$ cat config.mk
export PLATFORM = ihp-sg13g2
export DESIGN_NAME = fifo_burst_reader
export DESIGN_NICKNAME = d
export VERILOG_FILES = /design/src/rtl/fifo_pkg.sv /design/src/rtl/fifo_out_skid.sv /design/src/rtl/fifo_burst_reader.sv
export SDC_FILE = /design/constraint.sdc
export NUM_CORES = 1
export LEC_CHECK = 0
export BUFFER_PORTS_ARGS = -buffer_cell sg13g2_buf_2
export CORE_UTILIZATION = 40
export CTS_CLUSTER_DIAMETER = 80
export CTS_CLUSTER_SIZE = 4
export DETAILED_ROUTE_END_ITERATION = 10
export PLACE_DENSITY = 0.65
export REMOVE_ABC_BUFFERS = 1
export SYNTH_ARGS = -nofsm -noshare
export SYNTH_HDL_FRONTEND = slang
export SYNTH_SLANG_ARGS = --single-unit
$ cat constraint.sdc
create_clock -name clk -period 1.3 [get_ports clk]
set_input_delay 0.26 -clock clk [delete_from_list [all_inputs] [get_ports clk]]
set_output_delay 0.26 -clock clk [all_outputs]
set_load 0.01 [all_outputs]
$ cat src/rtl/fifo_pkg.sv
// Shared definitions for the synchronous FIFO and its read-side burst controller.
package fifo_pkg;

  localparam int FIFO_DEPTH = 8;
  localparam int CNT_W      = $clog2(FIFO_DEPTH) + 1;
  localparam int ADDR_W     = $clog2(FIFO_DEPTH);

  typedef enum logic [1:0] {
    IDLE,
    READ,
    DRAIN
  } state_t;

endpackage

$ cat src/rtl/fifo_out_skid.sv
// Two-entry output buffer of {last, data} beats sitting between the FIFO read port
// and the consumer stream; head entry is presented directly from registers.
module fifo_out_skid #(
  parameter int WIDTH = 8
) (
  input  logic             clk,
  input  logic             reset,
  input  logic             i_push,
  input  logic [WIDTH-1:0] i_push_data,
  input  logic             i_push_last,
  input  logic             i_pop,
  output logic [1:0]       o_occ,
  output logic [WIDTH-1:0] o_head_data,
  output logic             o_head_last
);

  logic [1:0]       r_occ;
  logic [WIDTH-1:0] r_headData;
  logic             r_headLast;
  logic [WIDTH-1:0] r_tailData;
  logic             r_tailLast;

  // Push goes to the head when it is (or is about to be) free, otherwise to the tail.
  always_ff @(posedge clk) begin
    if (reset) begin
      r_occ      <= 2'd0;
      r_headData <= '0;
      r_headLast <= 1'b0;
      r_tailData <= '0;
      r_tailLast <= 1'b0;
    end else begin
      case ({i_push, i_pop})
        2'b10: begin
          if (r_occ == 2'd0) begin
            r_headData <= i_push_data;
            r_headLast <= i_push_last;
          end else begin
            r_tailData <= i_push_data;
            r_tailLast <= i_push_last;
          end
          r_occ <= r_occ + 2'd1;
        end
        2'b01: begin
          if (r_occ == 2'd2) begin
            r_headData <= r_tailData;
            r_headLast <= r_tailLast;
          end
          r_occ <= r_occ - 2'd1;
        end
        2'b11: begin
          if (r_occ == 2'd1) begin
            r_headData <= i_push_data;
            r_headLast <= i_push_last;
          end else begin
            r_headData <= r_tailData;
            r_headLast <= r_tailLast;
            r_tailData <= i_push_data;
            r_tailLast <= i_push_last;
          end
        end
        default: begin
        end
      endcase
    end
  end

  assign o_occ       = r_occ;
  assign o_head_data = r_headData;
  assign o_head_last = r_headLast;

endmodule

$ cat src/rtl/fifo_burst_reader.sv
// Read-side burst controller: waits for a full burst (or a flush), pops it through the
// FIFO's one-cycle-latency read port and streams it out with a last-beat marker.
module fifo_burst_reader
  import fifo_pkg::*;
#(
  parameter int WIDTH = 8,
  parameter int DEPTH = FIFO_DEPTH,
  parameter int BURST = 4
) (
  input  logic                       clk,
  input  logic                       reset,
  input  logic                       i_fifo_empty,
  input  logic [$clog2(DEPTH):0]     i_data_count,
  input  logic [WIDTH-1:0]           i_fifo_rdData,
  output logic                       o_fifo_rdEn,
  input  logic                       i_flush,
  output logic                       o_out_valid,
  input  logic                       i_out_ready,
  output logic [WIDTH-1:0]           o_out_data,
  output logic                       o_out_last,
  output logic                       o_busy
);

  localparam int CW = $clog2(DEPTH) + 1;
  localparam logic [CW-1:0] BURST_C = CW'(BURST);

  state_t        r_state;
  state_t        w_stateNext;
  logic [CW-1:0] r_len;
  logic [CW-1:0] r_issued;
  logic [CW-1:0] r_delivered;
  logic          r_inflight;
  logic          r_inflightLast;

  logic [1:0]    w_occ;
  logic [2:0]    w_level;
  logic          w_pop;
  logic          w_start;
  logic          w_rdEn;
  logic          w_lastIssue;
  logic          w_lastPop;

  assign w_pop       = o_out_valid && i_out_ready;
  assign w_start     = (i_data_count >= BURST_C) || (i_flush && !i_fifo_empty);
  assign w_level     = {1'b0, w_occ} + {2'b00, r_inflight} - {2'b00, w_pop};
  assign w_rdEn      = (r_state == READ) && (r_issued < r_len) && !i_fifo_empty
                       && (w_level < 3'd2);
  assign w_lastIssue = (r_issued == r_len - CW'(1));
  assign w_lastPop   = w_pop && (r_delivered == r_len - CW'(1));

  always_comb begin
    w_stateNext = r_state;
    case (r_state)
      IDLE:    if (w_start) w_stateNext = READ;
      READ:    if (w_rdEn && w_lastIssue) w_stateNext = DRAIN;
      DRAIN:   if (w_lastPop) w_stateNext = IDLE;
      default: w_stateNext = IDLE;
    endcase
  end

  // Burst length is frozen at start; a short burst only happens on flush.
  always_ff @(posedge clk) begin
    if (reset) begin
      r_state        <= IDLE;
      r_len          <= '0;
      r_issued       <= '0;
      r_delivered    <= '0;
      r_inflight     <= 1'b0;
      r_inflightLast <= 1'b0;
    end else begin
      r_state    <= w_stateNext;
      r_inflight <= w_rdEn;
      if (w_rdEn) r_inflightLast <= w_lastIssue;
      if (r_state == IDLE && w_start) begin
        r_len       <= (i_data_count >= BURST_C) ? BURST_C : i_data_count;
        r_issued    <= '0;
        r_delivered <= '0;
      end else begin
        if (w_rdEn) r_issued    <= r_issued + CW'(1);
        if (w_pop)  r_delivered <= r_delivered + CW'(1);
      end
    end
  end

  fifo_out_skid #(.WIDTH(WIDTH)) u_skid (
    .clk         (clk),
    .reset       (reset),
    .i_push      (r_inflight),
    .i_push_data (i_fifo_rdData),
    .i_push_last (r_inflightLast),
    .i_pop       (w_pop),
    .o_occ       (w_occ),
    .o_head_data (o_out_data),
    .o_head_last (o_out_last)
  );

  assign o_fifo_rdEn = w_rdEn;
  assign o_out_valid = (w_occ != 2'd0);
  assign o_busy      = (r_state != IDLE);

endmodule

# Word level (Yosys, flattened, before mapping)
# Cells that the tools add are included.
# W data, S select, Z words.
# word_totals
out_inout_bits	12
regBits	36
elab_cells	78
# op_classes
muxes	20
addsub	7
n_eq_ne	16
n_lt_le_gt_ge	3
reduce_logical	21
# op_table
operator	n
$mux W8	5
$pmux W8 S3	1
$pmux W8 S2	1
$reduce_and A3 Y1	3
$add A4 B1 Y4 const B	2
$eq A2 B2 Y1 const B	4
$eq A4 B4 Y1	2
$logic_and A1 B1 Y1	8
$ne A2 B2 Y1 const B	4
$reduce_bool A2 Y1	4
$eq A2 B1 Y1 const B	3
$mux W2	3
$ne A2 B1 Y1 const B	3
$pmux W2 S3	1
$mux W1	5
$ge A4 B3 Y1 const B	1
$logic_not A2 Y1	2
$lt A4 B4 Y1	1
$mux W4	1
$pmux W2 S2	1
$sub A4 B1 Y4 const B	1
$add A2 B1 Y3	1
$lt A3 B2 Y1 const B	1
$pmux W1 S3	1
8 further kinds	8

# Longest topological paths before layout
# Gate-level depths: netlist (run 1).
# logic_depth
ltp_word	8
ltp_mapped	8
depth_no_buf	5

# Modules after synthesis
# Synthesis (run 1) repeated with hierarchy kept, for this count alone.
# unflattened
cells_unflattened	222
hier_area_um2	3614.2
# by_module_without_submodules
mod	cells_each	instances	area_per_inst_um2	seq_area_each_um2
fifo_out_skid	116	1	1995.8	979.8
fifo_burst_reader	106	1	1618.4	734.8

# Worst setup path after synthesis (run 1)
# OpenSTA, ideal clock, no wires.
# synth_path
path_type	register to output
start	register r_len[0]
end	output port o_fifo_rdEn
t_required_ps	1040
path_buffers	1
stages_incl_launch_ff	6
path_slack_ps	211
arrival_ps	829
cell_sequence	dfrbpq_1 -> buf_8 -> nor2b_2 -> a221oi_1 -> or4_1 -> nor2_1
# synth_via
elab_chain_len	4
# synth_rtl
element	line_no	rtl
from (decl)	fifo_burst_reader.sv:29	logic [CW-1:0] r_len;
from (signal assigned)	fifo_burst_reader.sv:75	r_len <= (i_data_count >= BURST_C) ? BURST_C : i_data_count;
$lt A4 B4 Y1	fifo_burst_reader.sv:46	assign w_rdEn = (r_state == READ) && (r_issued < r_len) && !i_fifo_empty
$logic_and A1 B1 Y1 (2 in series)	fifo_burst_reader.sv:46	
$logic_and A1 B1 Y1	fifo_burst_reader.sv:47	&& (w_level < 3'd2);
to (decl)	fifo_burst_reader.sv:15	output logic o_fifo_rdEn,
# No other way between the ends.

# Worst setup path in the final report (run 1)
# layout_path
start	register r_len[2]
end	output port o_fifo_rdEn
# The elaborated chain is that of the path after synthesis.

==> results of run 1 <==
tightest hold or removal path, cell delays in order:
cell and delay, ns:
buf_2 0.06, nand3_1 0.04, a21oi_1 0.05
cell families after synthesis:
group | after synthesis
XOR/XNOR | 10
other | 1
multiplexers | 12
flip-flops | 35
AND/OR/NAND/NOR | 97
buffers and inverters | 19
AO/OA/AOI/OAI | 43
per-stage QoR:
| step | instance area [µm²] | TNS [ns] | instances | utilization (%) |
|---|---|---|---|---|
| 5_1_grt | 4293 | -0.2001 | 312 | 51.08 |
| 2_1_floorplan | 3603 | 0 | 239 | - |
| 3_3_place_gp | 4003 | 0 | 286 | 47.63 |
| 6_report | 4293 | 0 | 312 | 51.08 |
| 4_1_cts | 4224 | 0 | 306 | 50.26 |
| 3_5_place_dp | 4003 | 0 | 286 | 47.63 |
cell usage in the layout (no fill, tap or decap), drive strengths merged, types with 5 or more instances in the layout:
cell     n
buf     68
tiehi   35
dfrbpq  35
nand2   24
nor2    24
o21ai   20
a21oi   19
nand2b  15
inv     12
mux2    12
nor2b   10
nand4    5
xor2     5
xnor2    5
nor3     5
registers in the layout, indices dropped and copies added (netlist names):
| register | cells |
|---|---|
| r_len | 3 |
| u_skid.r_tailLast | 1 |
| u_skid.o_head_data | 8 |
| u_skid.o_head_last | 1 |
| r_inflight | 1 |
| u_skid.o_occ | 2 |
| r_issued | 4 |
| r_state | 2 |
| u_skid.r_tailData | 8 |
| r_inflightLast | 1 |
| r_delivered | 4 |
area by class of cell:
type	instances	area [µm²]	share of cell area (%)
Sequential cell	35	1724	40.15
Multi-Input combinational cell	162	1629	37.95
Timing Repair Buffer	59	489.9	11.41
Tie cell	35	254.0	5.917
Clock buffer	9	130.6	3.043
Inverter	7	38.10	0.8876
Clock inverter	5	27.22	0.6340
power breakdown:
part | switching (µW) | internal [µW]
Sequential | 11.3 | 1480
Clock | 262 | 265
Combinational | 90.1 | 80.3
layer usage:
metal / up-vias / part of all wire [%] / global-route usage (%)
Metal1: 912 / - / -
Metal2: 705 / 58 / 14.49
Metal3: 33 / 40 / 7.889
Metal4: 2 / 2.2 / 0
Metal5: - / 0.18 / 0
repair_timing:
item,CTS,global route
endpoints found under the setup margin,1,6
hold buffers,0,0
setup buffers,6,8
resized for setup,7,6
pin swaps,3,6
hold endpoints to repair,0,0
worst min path at each step:
stage	to	depth (start not counted)	start	slack [ns]
6_report	r_len[1]	3	i_data_count[1]	0.21
5_1_grt	u_skid.r_tailData[0]	3	i_fifo_rdData[0]	0.20
4_1_cts	r_len[1]	3	i_data_count[1]	0.20
3_5_place_dp	u_skid.r_tailData[5]	2	u_skid.r_tailData[5]	0.29
3_3_place_gp	u_skid.r_tailData[7]	2	u_skid.r_tailData[7]	0.29
2_1_floorplan	u_skid.r_tailData[0]	2	u_skid.r_tailData[0]	0.27
==> impl_metrics.ini, run 1 <==
[timing]
fin_crit_sh_pct = 99.53
setup_violations = 0
fanout_violations = 0
drv_slew = 0
worst_pin_slew_ns = 0.2387
fin_crit_ns = 1.294
slew-limit-headroom_pct = 90.48
setup_ws_ns = 0.006076
holdWs_ns = 0.2120
finalHoldViolCount = 0
rsz0062_at_grt = true
clock.fmax_ghz = 0.7728
fin_skew_ns = 0.006521

[placement]
dp_hpwl_um = 4549
port_buffers = 28
pre_cts_slack_ns = 0.05884
gp_congestion = 0.5017

[worst_setup_path]
endpoint = o_fifo_rdEn
path_depth = 5
critPathKind = flop to primary output
end_kind = primary output
crit_chain = nand2b_1, nand4_1, or4_1, nor2_2, buf_2
arrival_ns = 1.03
crit_required_ns = 1.04
rr_endpoint = r_state[0]
cp_top_family = simple AND/OR/NAND/NOR gates
slowest_delay_ns = 0.22
crit_path_start_kind = flop
cp_num_buf_inv = 1
ff2ff_setup_slack_ns = 0.02
r2r_cells = 8
crit_start = r_len[2]
timing.rr.start = r_len[2]
path_max_fanout = 3
cp_slowest_cell = or4_1

[global_routing]
first_global_vias = 1601
antenna_found_initial = 0
grt_max_degree = 9
grtUsageTotal_pct = 5.397
grt_pass1_wl_um = 9676
overflow = 0

[pwr]
peakVddDrop_mv = 3.496
p_leak_uw = 0.2678
p_per_area_nw_per_um2 = 510.6
power_uw = 2192

[synthesis]
netlist_top_cells_count = dfrbpq_1, nand2_1, nor2_1, o21ai_1, a21oi_1
muxShareOfSynthArea_pct = 6.280
synth_cells = 217
synth_ff_type = dfrbpq_1
synth_cell_types = 27
synth_comb_area_leader = simple AND/OR/NAND/NOR gates
synth_top_area_share_pct = 49.45
post-synth-top-count-cell = dfrbpq_1
synth_area_leader_cell = dfrbpq_1
ys_seq_elements = 35
synth_area_leaders = dfrbpq_1, mux2_1, o21ai_1
synth_xor_area_share_pct = 4.186
yosysSeqAreaShare_pct = 49.45
synth_area_um2 = 3467
yosys.area_share.simple_pct = 24.02
yosysWarnings = 1
synth_compound_area_share_pct = 11.56
synth.avg_cell_area_um2 = 15.98

[route]
ant_nets = 0
firstDrtPassIters = 4
drt_iter0_markers = 70
wl_metal4_um = 133
remaining_drc_errors = 0
wl_metal3_um = 2443
post_drt_wl_per_cell_um = 19.78
num_vias = 1652
totalWireLength_um = 6171
viasPerCell = 5.295
drt-metal2-wl_um = 3582

[clock_tree]
cts_made_buffers = 9
cts_sinks = 35
clk_transition_reported_paths_ns = 0.04
worstSkewPairLatency_ns = 0.23
cts_tree = done
root_buffer = buf_4
cts.path.max_buffers = 2
h-tree-depth = 3

[die]
core_area_um2 = 8404
rows = 24
ios = 29
taps = 0
die-area_um2 = 16410
dieHeight_um = 128.1
die-width_um = 128.1
start_util_pct = 41.26

[final_layout]
n_antenna_cell = 0
nFillCells = 524
syn_to_final_growth_pct = 23.81
drive_gt1_share_pct = 18.27
finalNetCount = 326

[status]
status = finished clean

[job]
max_cap_violations = 0

[worst_hold_path]
hold_class = primary input to flop
(Power assumes the default switching activity.)
==> run 2, diff against run 1 <==
clock period = 1.58 ns   (was 1.3 ns; I/O delays follow)
==> impl_metrics.ini, run 2 (synthesis gave the netlist of run 1 again) <==
[timing]
setup_tns_ns = 0
finalHoldViolCount = 0
fanout_violations = 0
fin_crit_sh_pct = 93.73
fin_crit_ns = 1.481
clock.fmax_ghz = 0.6752
rsz0062_at_grt = false
setup_violations = 0
setup_ws_ns = 0.09901
slew-limit-headroom_pct = 83.50
drv_slew = 0
fin_skew_ns = 0.003781
worst_pin_slew_ns = 0.4137

[worst_setup_path]
crit_path_start_kind = flop
slowest_delay_ns = 0.27
cp_top_family = simple AND/OR/NAND/NOR gates
rr_endpoint = r_state[0]
end_kind = primary output
crit_required_ns = 1.26
cp_num_buf_inv = 1
ff2ff_setup_slack_ns = 0.33
crit_chain = nand2b_2, nand4_1, or4_1, nor2_1, buf_2
cp_slowest_cell = or4_1
arrival_ns = 1.16
path_max_fanout = 7
timing.rr.start = r_len[0]
critPathKind = flop to primary output
r2r_cells = 5

[worst_hold_path]
whs_path_depth = 3
min_from = i_fifo_rdData[6]
hold_end = u_skid.r_tailData[6]
hold_class = primary input to flop

[clock_tree]
cts_tree = done
cts.path.max_buffers = 2
cts_hold_buf = 0
root_buffer = buf_4
cts_sinks = 35
worstSkewPairLatency_ns = 0.22
h-tree-depth = 3
cts_made_buffers = 9
clk_transition_reported_paths_ns = 0.04

[route]
post_drt_wl_per_cell_um = 19.43
num_vias = 1529
remaining_drc_errors = 0
drt_iter0_markers = 61
firstDrtPassIters = 4
totalWireLength_um = 5713
viasPerCell = 5.201
ant_nets = 0

[pwr]
peakVddDrop_mv = 2.758
p_leak_uw = 0.2801
p_per_area_nw_per_um2 = 433.5
power_uw = 1793

[die]
die-width_um = 128.1
die-area_um2 = 16410
taps = 0
core_area_um2 = 8404
dieHeight_um = 128.1
rows = 24
start_util_pct = 41.26
ios = 29

[final_layout]
n_antenna_cell = 0
finalNetCount = 308
drive_gt1_share_pct = 14.63
mostFrequentLayoutCells = tiehi, dfrbpq_1, buf_2
layout_commonest_cell = tiehi
layoutNonFillerInstCount = 294
syn_to_final_growth_pct = 19.26

[placement]
pre_cts_slack_ns = 0.2507
dp_hpwl_um = 4228
gp_congestion = 0.5008
dp_cells = 279
port_buffers = 28

[job]
max_cap_violations = 0

[global_routing]
first_global_vias = 1568
overflow = 0
grt_pass1_wl_um = 9266
grtUsageTotal_pct = 5.188
antenna_found_initial = 0
grt_max_degree = 9

[status]
status = finished clean
-- run 2: what timing repair did --
action | CTS | global route
endpoints found under the setup margin | 0 | 1
setup buffers | 0 | 1
gates resized for setup | 0 | 3
-- run 2: worst max-delay path by stage --
stage | start | depth (start not counted) | end | slack [ns]
final | r_len[2] | 5 | o_fifo_rdEn | 0.1
after global routing | r_len[2] | 5 | o_fifo_rdEn | 0.007
after CTS | r_len[0] | 5 | o_fifo_rdEn | 0.02
after detailed placement | i_out_ready | 7 | u_skid.o_head_last | 0.25
after global placement | i_out_ready | 7 | u_skid.o_head_data[2] | 0.22
after floorplan | i_out_ready | 5 | u_skid.o_head_data[0] | 0.41
-- run 2: routing by layer --
| metal | track usage (%) | vias up | routed length [µm] |
|---|---|---|---|
| Metal1 | - | 877 | - |
| Metal2 | 13.11 | 632 | 3061 |
| Metal3 | 8.200 | 20 | 2569 |
| Metal4 | 0 | 0 | 82 |
| Metal5 | 0 | - | 0 |
-- run 2: worst min-delay path, cell delays in order --
cell and delay (ns):
buf_2 0.06, nand2_1 0.03, a21oi_1 0.05
-- run 2: report_power, final --
part           internal (µW)  switching (µW)
Clock                    218             214
Combinational           61.4            68.0
Sequential              1220            11.5
Total                   1500             293
-- run 2: cell type report --
type | instances | area [µm²]
Multi-Input combinational cell | 162 | 1602
Timing Repair Buffer | 41 | 364.7
Fill cell | 504 | 4269
Clock buffer | 9 | 130.6
Clock inverter | 5 | 27.22
Tie cell | 35 | 254.0
Inverter | 7 | 38.10
Sequential cell | 35 | 1718
-- run 2: per-stage QoR --
stage          area (µm²)  hold slack (ns)  utilization [%]
2_1_floorplan        3603           0.2708                -
3_3_place_gp         3961           0.2863            47.13
3_5_place_dp         3961           0.2914            47.13
4_1_cts              4119           0.2597            49.01
5_1_grt              4135           0.2547            49.20
6_report             4135           0.2711            49.20
==> run 3, diff against run 2 <==
==> constraint.sdc (replaced) <==
create_clock -name clk -period 1.58 [get_ports clk]
set_input_delay 0.316 -clock clk [delete_from_list [all_inputs] [get_ports clk]]
set_output_delay 0.316 -clock clk [all_outputs]
set_load 0.05 [all_outputs]
==> impl_metrics.ini, run 3 (synthesis gave the netlist of run 1 again) <==
[status]
status = finished clean

[global_routing]
grt_pass1_wl_um = 9122
first_global_vias = 1544
overflow = 0
antenna_found_initial = 0
grt_max_degree = 9
grtUsageTotal_pct = 5.093

[worst_setup_path]
crit_start = r_len[0]
path_depth = 5
r2r_cells = 6
critPathKind = flop to primary output
timing.rr.start = r_len[2]
cp_top_family = simple AND/OR/NAND/NOR gates
cp_num_buf_inv = 1
end_kind = primary output
endpoint = o_fifo_rdEn
crit_required_ns = 1.26
path_max_fanout = 8
rr_endpoint = r_state[1]
ff2ff_setup_slack_ns = 0.30
cp_slowest_cell = or4_1
crit_path_start_kind = flop
slowest_delay_ns = 0.25
arrival_ns = 1.17
crit_chain = nor2b_2, a221oi_1, or4_1, nor2_1, buf_2

[timing]
setup_ws_ns = 0.08937
setup_tns_ns = 0
clock.fmax_ghz = 0.6709
fin_skew_ns = 0.006011
finalHoldViolCount = 0
worst_pin_slew_ns = 0.2931
slew-limit-headroom_pct = 88.31
drv_slew = 0
setup_violations = 0
rsz0062_at_grt = false
holdWs_ns = 0.2709
fanout_violations = 0
fin_crit_ns = 1.491
fin_crit_sh_pct = 94.34

[route]
post_drt_wl_per_cell_um = 19.19
remaining_drc_errors = 0
ant_nets = 0
drt_iter0_markers = 52
totalWireLength_um = 5681
firstDrtPassIters = 4
viasPerCell = 5.236
num_vias = 1550

[clock_tree]
clk_transition_reported_paths_ns = 0.04
h-tree-depth = 3
root_buffer = buf_4
cts_hold_buf = 0
cts_made_buffers = 9
worstSkewPairLatency_ns = 0.22
cts.path.max_buffers = 2
cts_tree = done
cts_sinks = 35

[die]
core_area_um2 = 8404
taps = 0
rows = 24
start_util_pct = 41.26
ios = 29
dieHeight_um = 128.1
die-area_um2 = 16410
die-width_um = 128.1

[final_layout]
multi_input_area_um2 = 1600
layout_commonest_cell = tiehi
layoutNonFillerInstCount = 296
n_antenna_cell = 0
drive_gt1_share_pct = 14.19
syn_to_final_growth_pct = 19.15
nFillCells = 512
seqCellArea_um2 = 1718
mostFrequentLayoutCells = tiehi, dfrbpq_1, buf_2
finalNetCount = 310

[placement]
port_buffers = 28
dp_hpwl_um = 4353
dp_cells = 280
pre_cts_slack_ns = 0.2039
gp_congestion = 0.4999

[pwr]
p_per_area_nw_per_um2 = 438.8
p_leak_uw = 0.2787
peakVddDrop_mv = 4.025

[worst_hold_path]
hold_class = primary input to flop

[job]
max_cap_violations = 0
[run 3: through the flow]
| step | power, µW | utilization [%] | area (µm²) |
|---|---|---|---|
| final | 1813 | 49.16 | 4131 |
| after global routing | 1888 | 49.16 | 4131 |
| after CTS | 1828 | 49.01 | 4119 |
| after detailed placement | 1391 | 47.02 | 3952 |
| after global placement | 1390 | 47.02 | 3952 |
| after floorplan | 1339 | - | 3603 |
[run 3: layout make-up]
cell class                 instances  area share (%)
sequential                        35           41.59
multi-input combinational        162           38.74
inverter                           7          0.9223
clock inverter                     5          0.6588
clock buffer                       9           3.162
tie                               35           6.148
timing repair buffer              43           8.783
[run 3: worst min path at each step]
stage	from	to	depth (start not counted)	slack (ns)
after CTS	i_fifo_rdData[4]	u_skid.r_tailData[4]	3	0.26
after global placement	u_skid.r_tailLast	u_skid.r_tailLast	2	0.29
final	i_fifo_rdData[4]	u_skid.r_tailData[4]	3	0.27
after detailed placement	u_skid.r_tailData[6]	u_skid.r_tailData[6]	2	0.29
after global routing	i_fifo_rdData[4]	u_skid.r_tailData[4]	3	0.26
after floorplan	u_skid.r_tailData[0]	u_skid.r_tailData[0]	2	0.27
[run 3: power breakdown]
group          internal, µW  switching (µW)
Sequential             1220            11.1
Clock                   218             215
Combinational          61.2            87.5
Total                  1500             313
[run 3: tightest hold or removal path, stage by stage]
cell,delay (ns)
buf_2,0.06
nand2_1,0.03
a21oi_1,0.05
[run 3: metal layers]
metal   GRT usage, %  vias up  wire (µm)
Metal5             0        -          0
Metal4        0.2044        0        118
Metal3         7.933       28       2471
Metal2         12.82      644       3091
Metal1             -      878          -
[run 3: repair_timing]
item                                    in CTS  in global routing
endpoints found under the setup margin       1                  1
gates resized for setup                      1                  2
setup buffers                                1                  1
pin swaps                                    1                  1
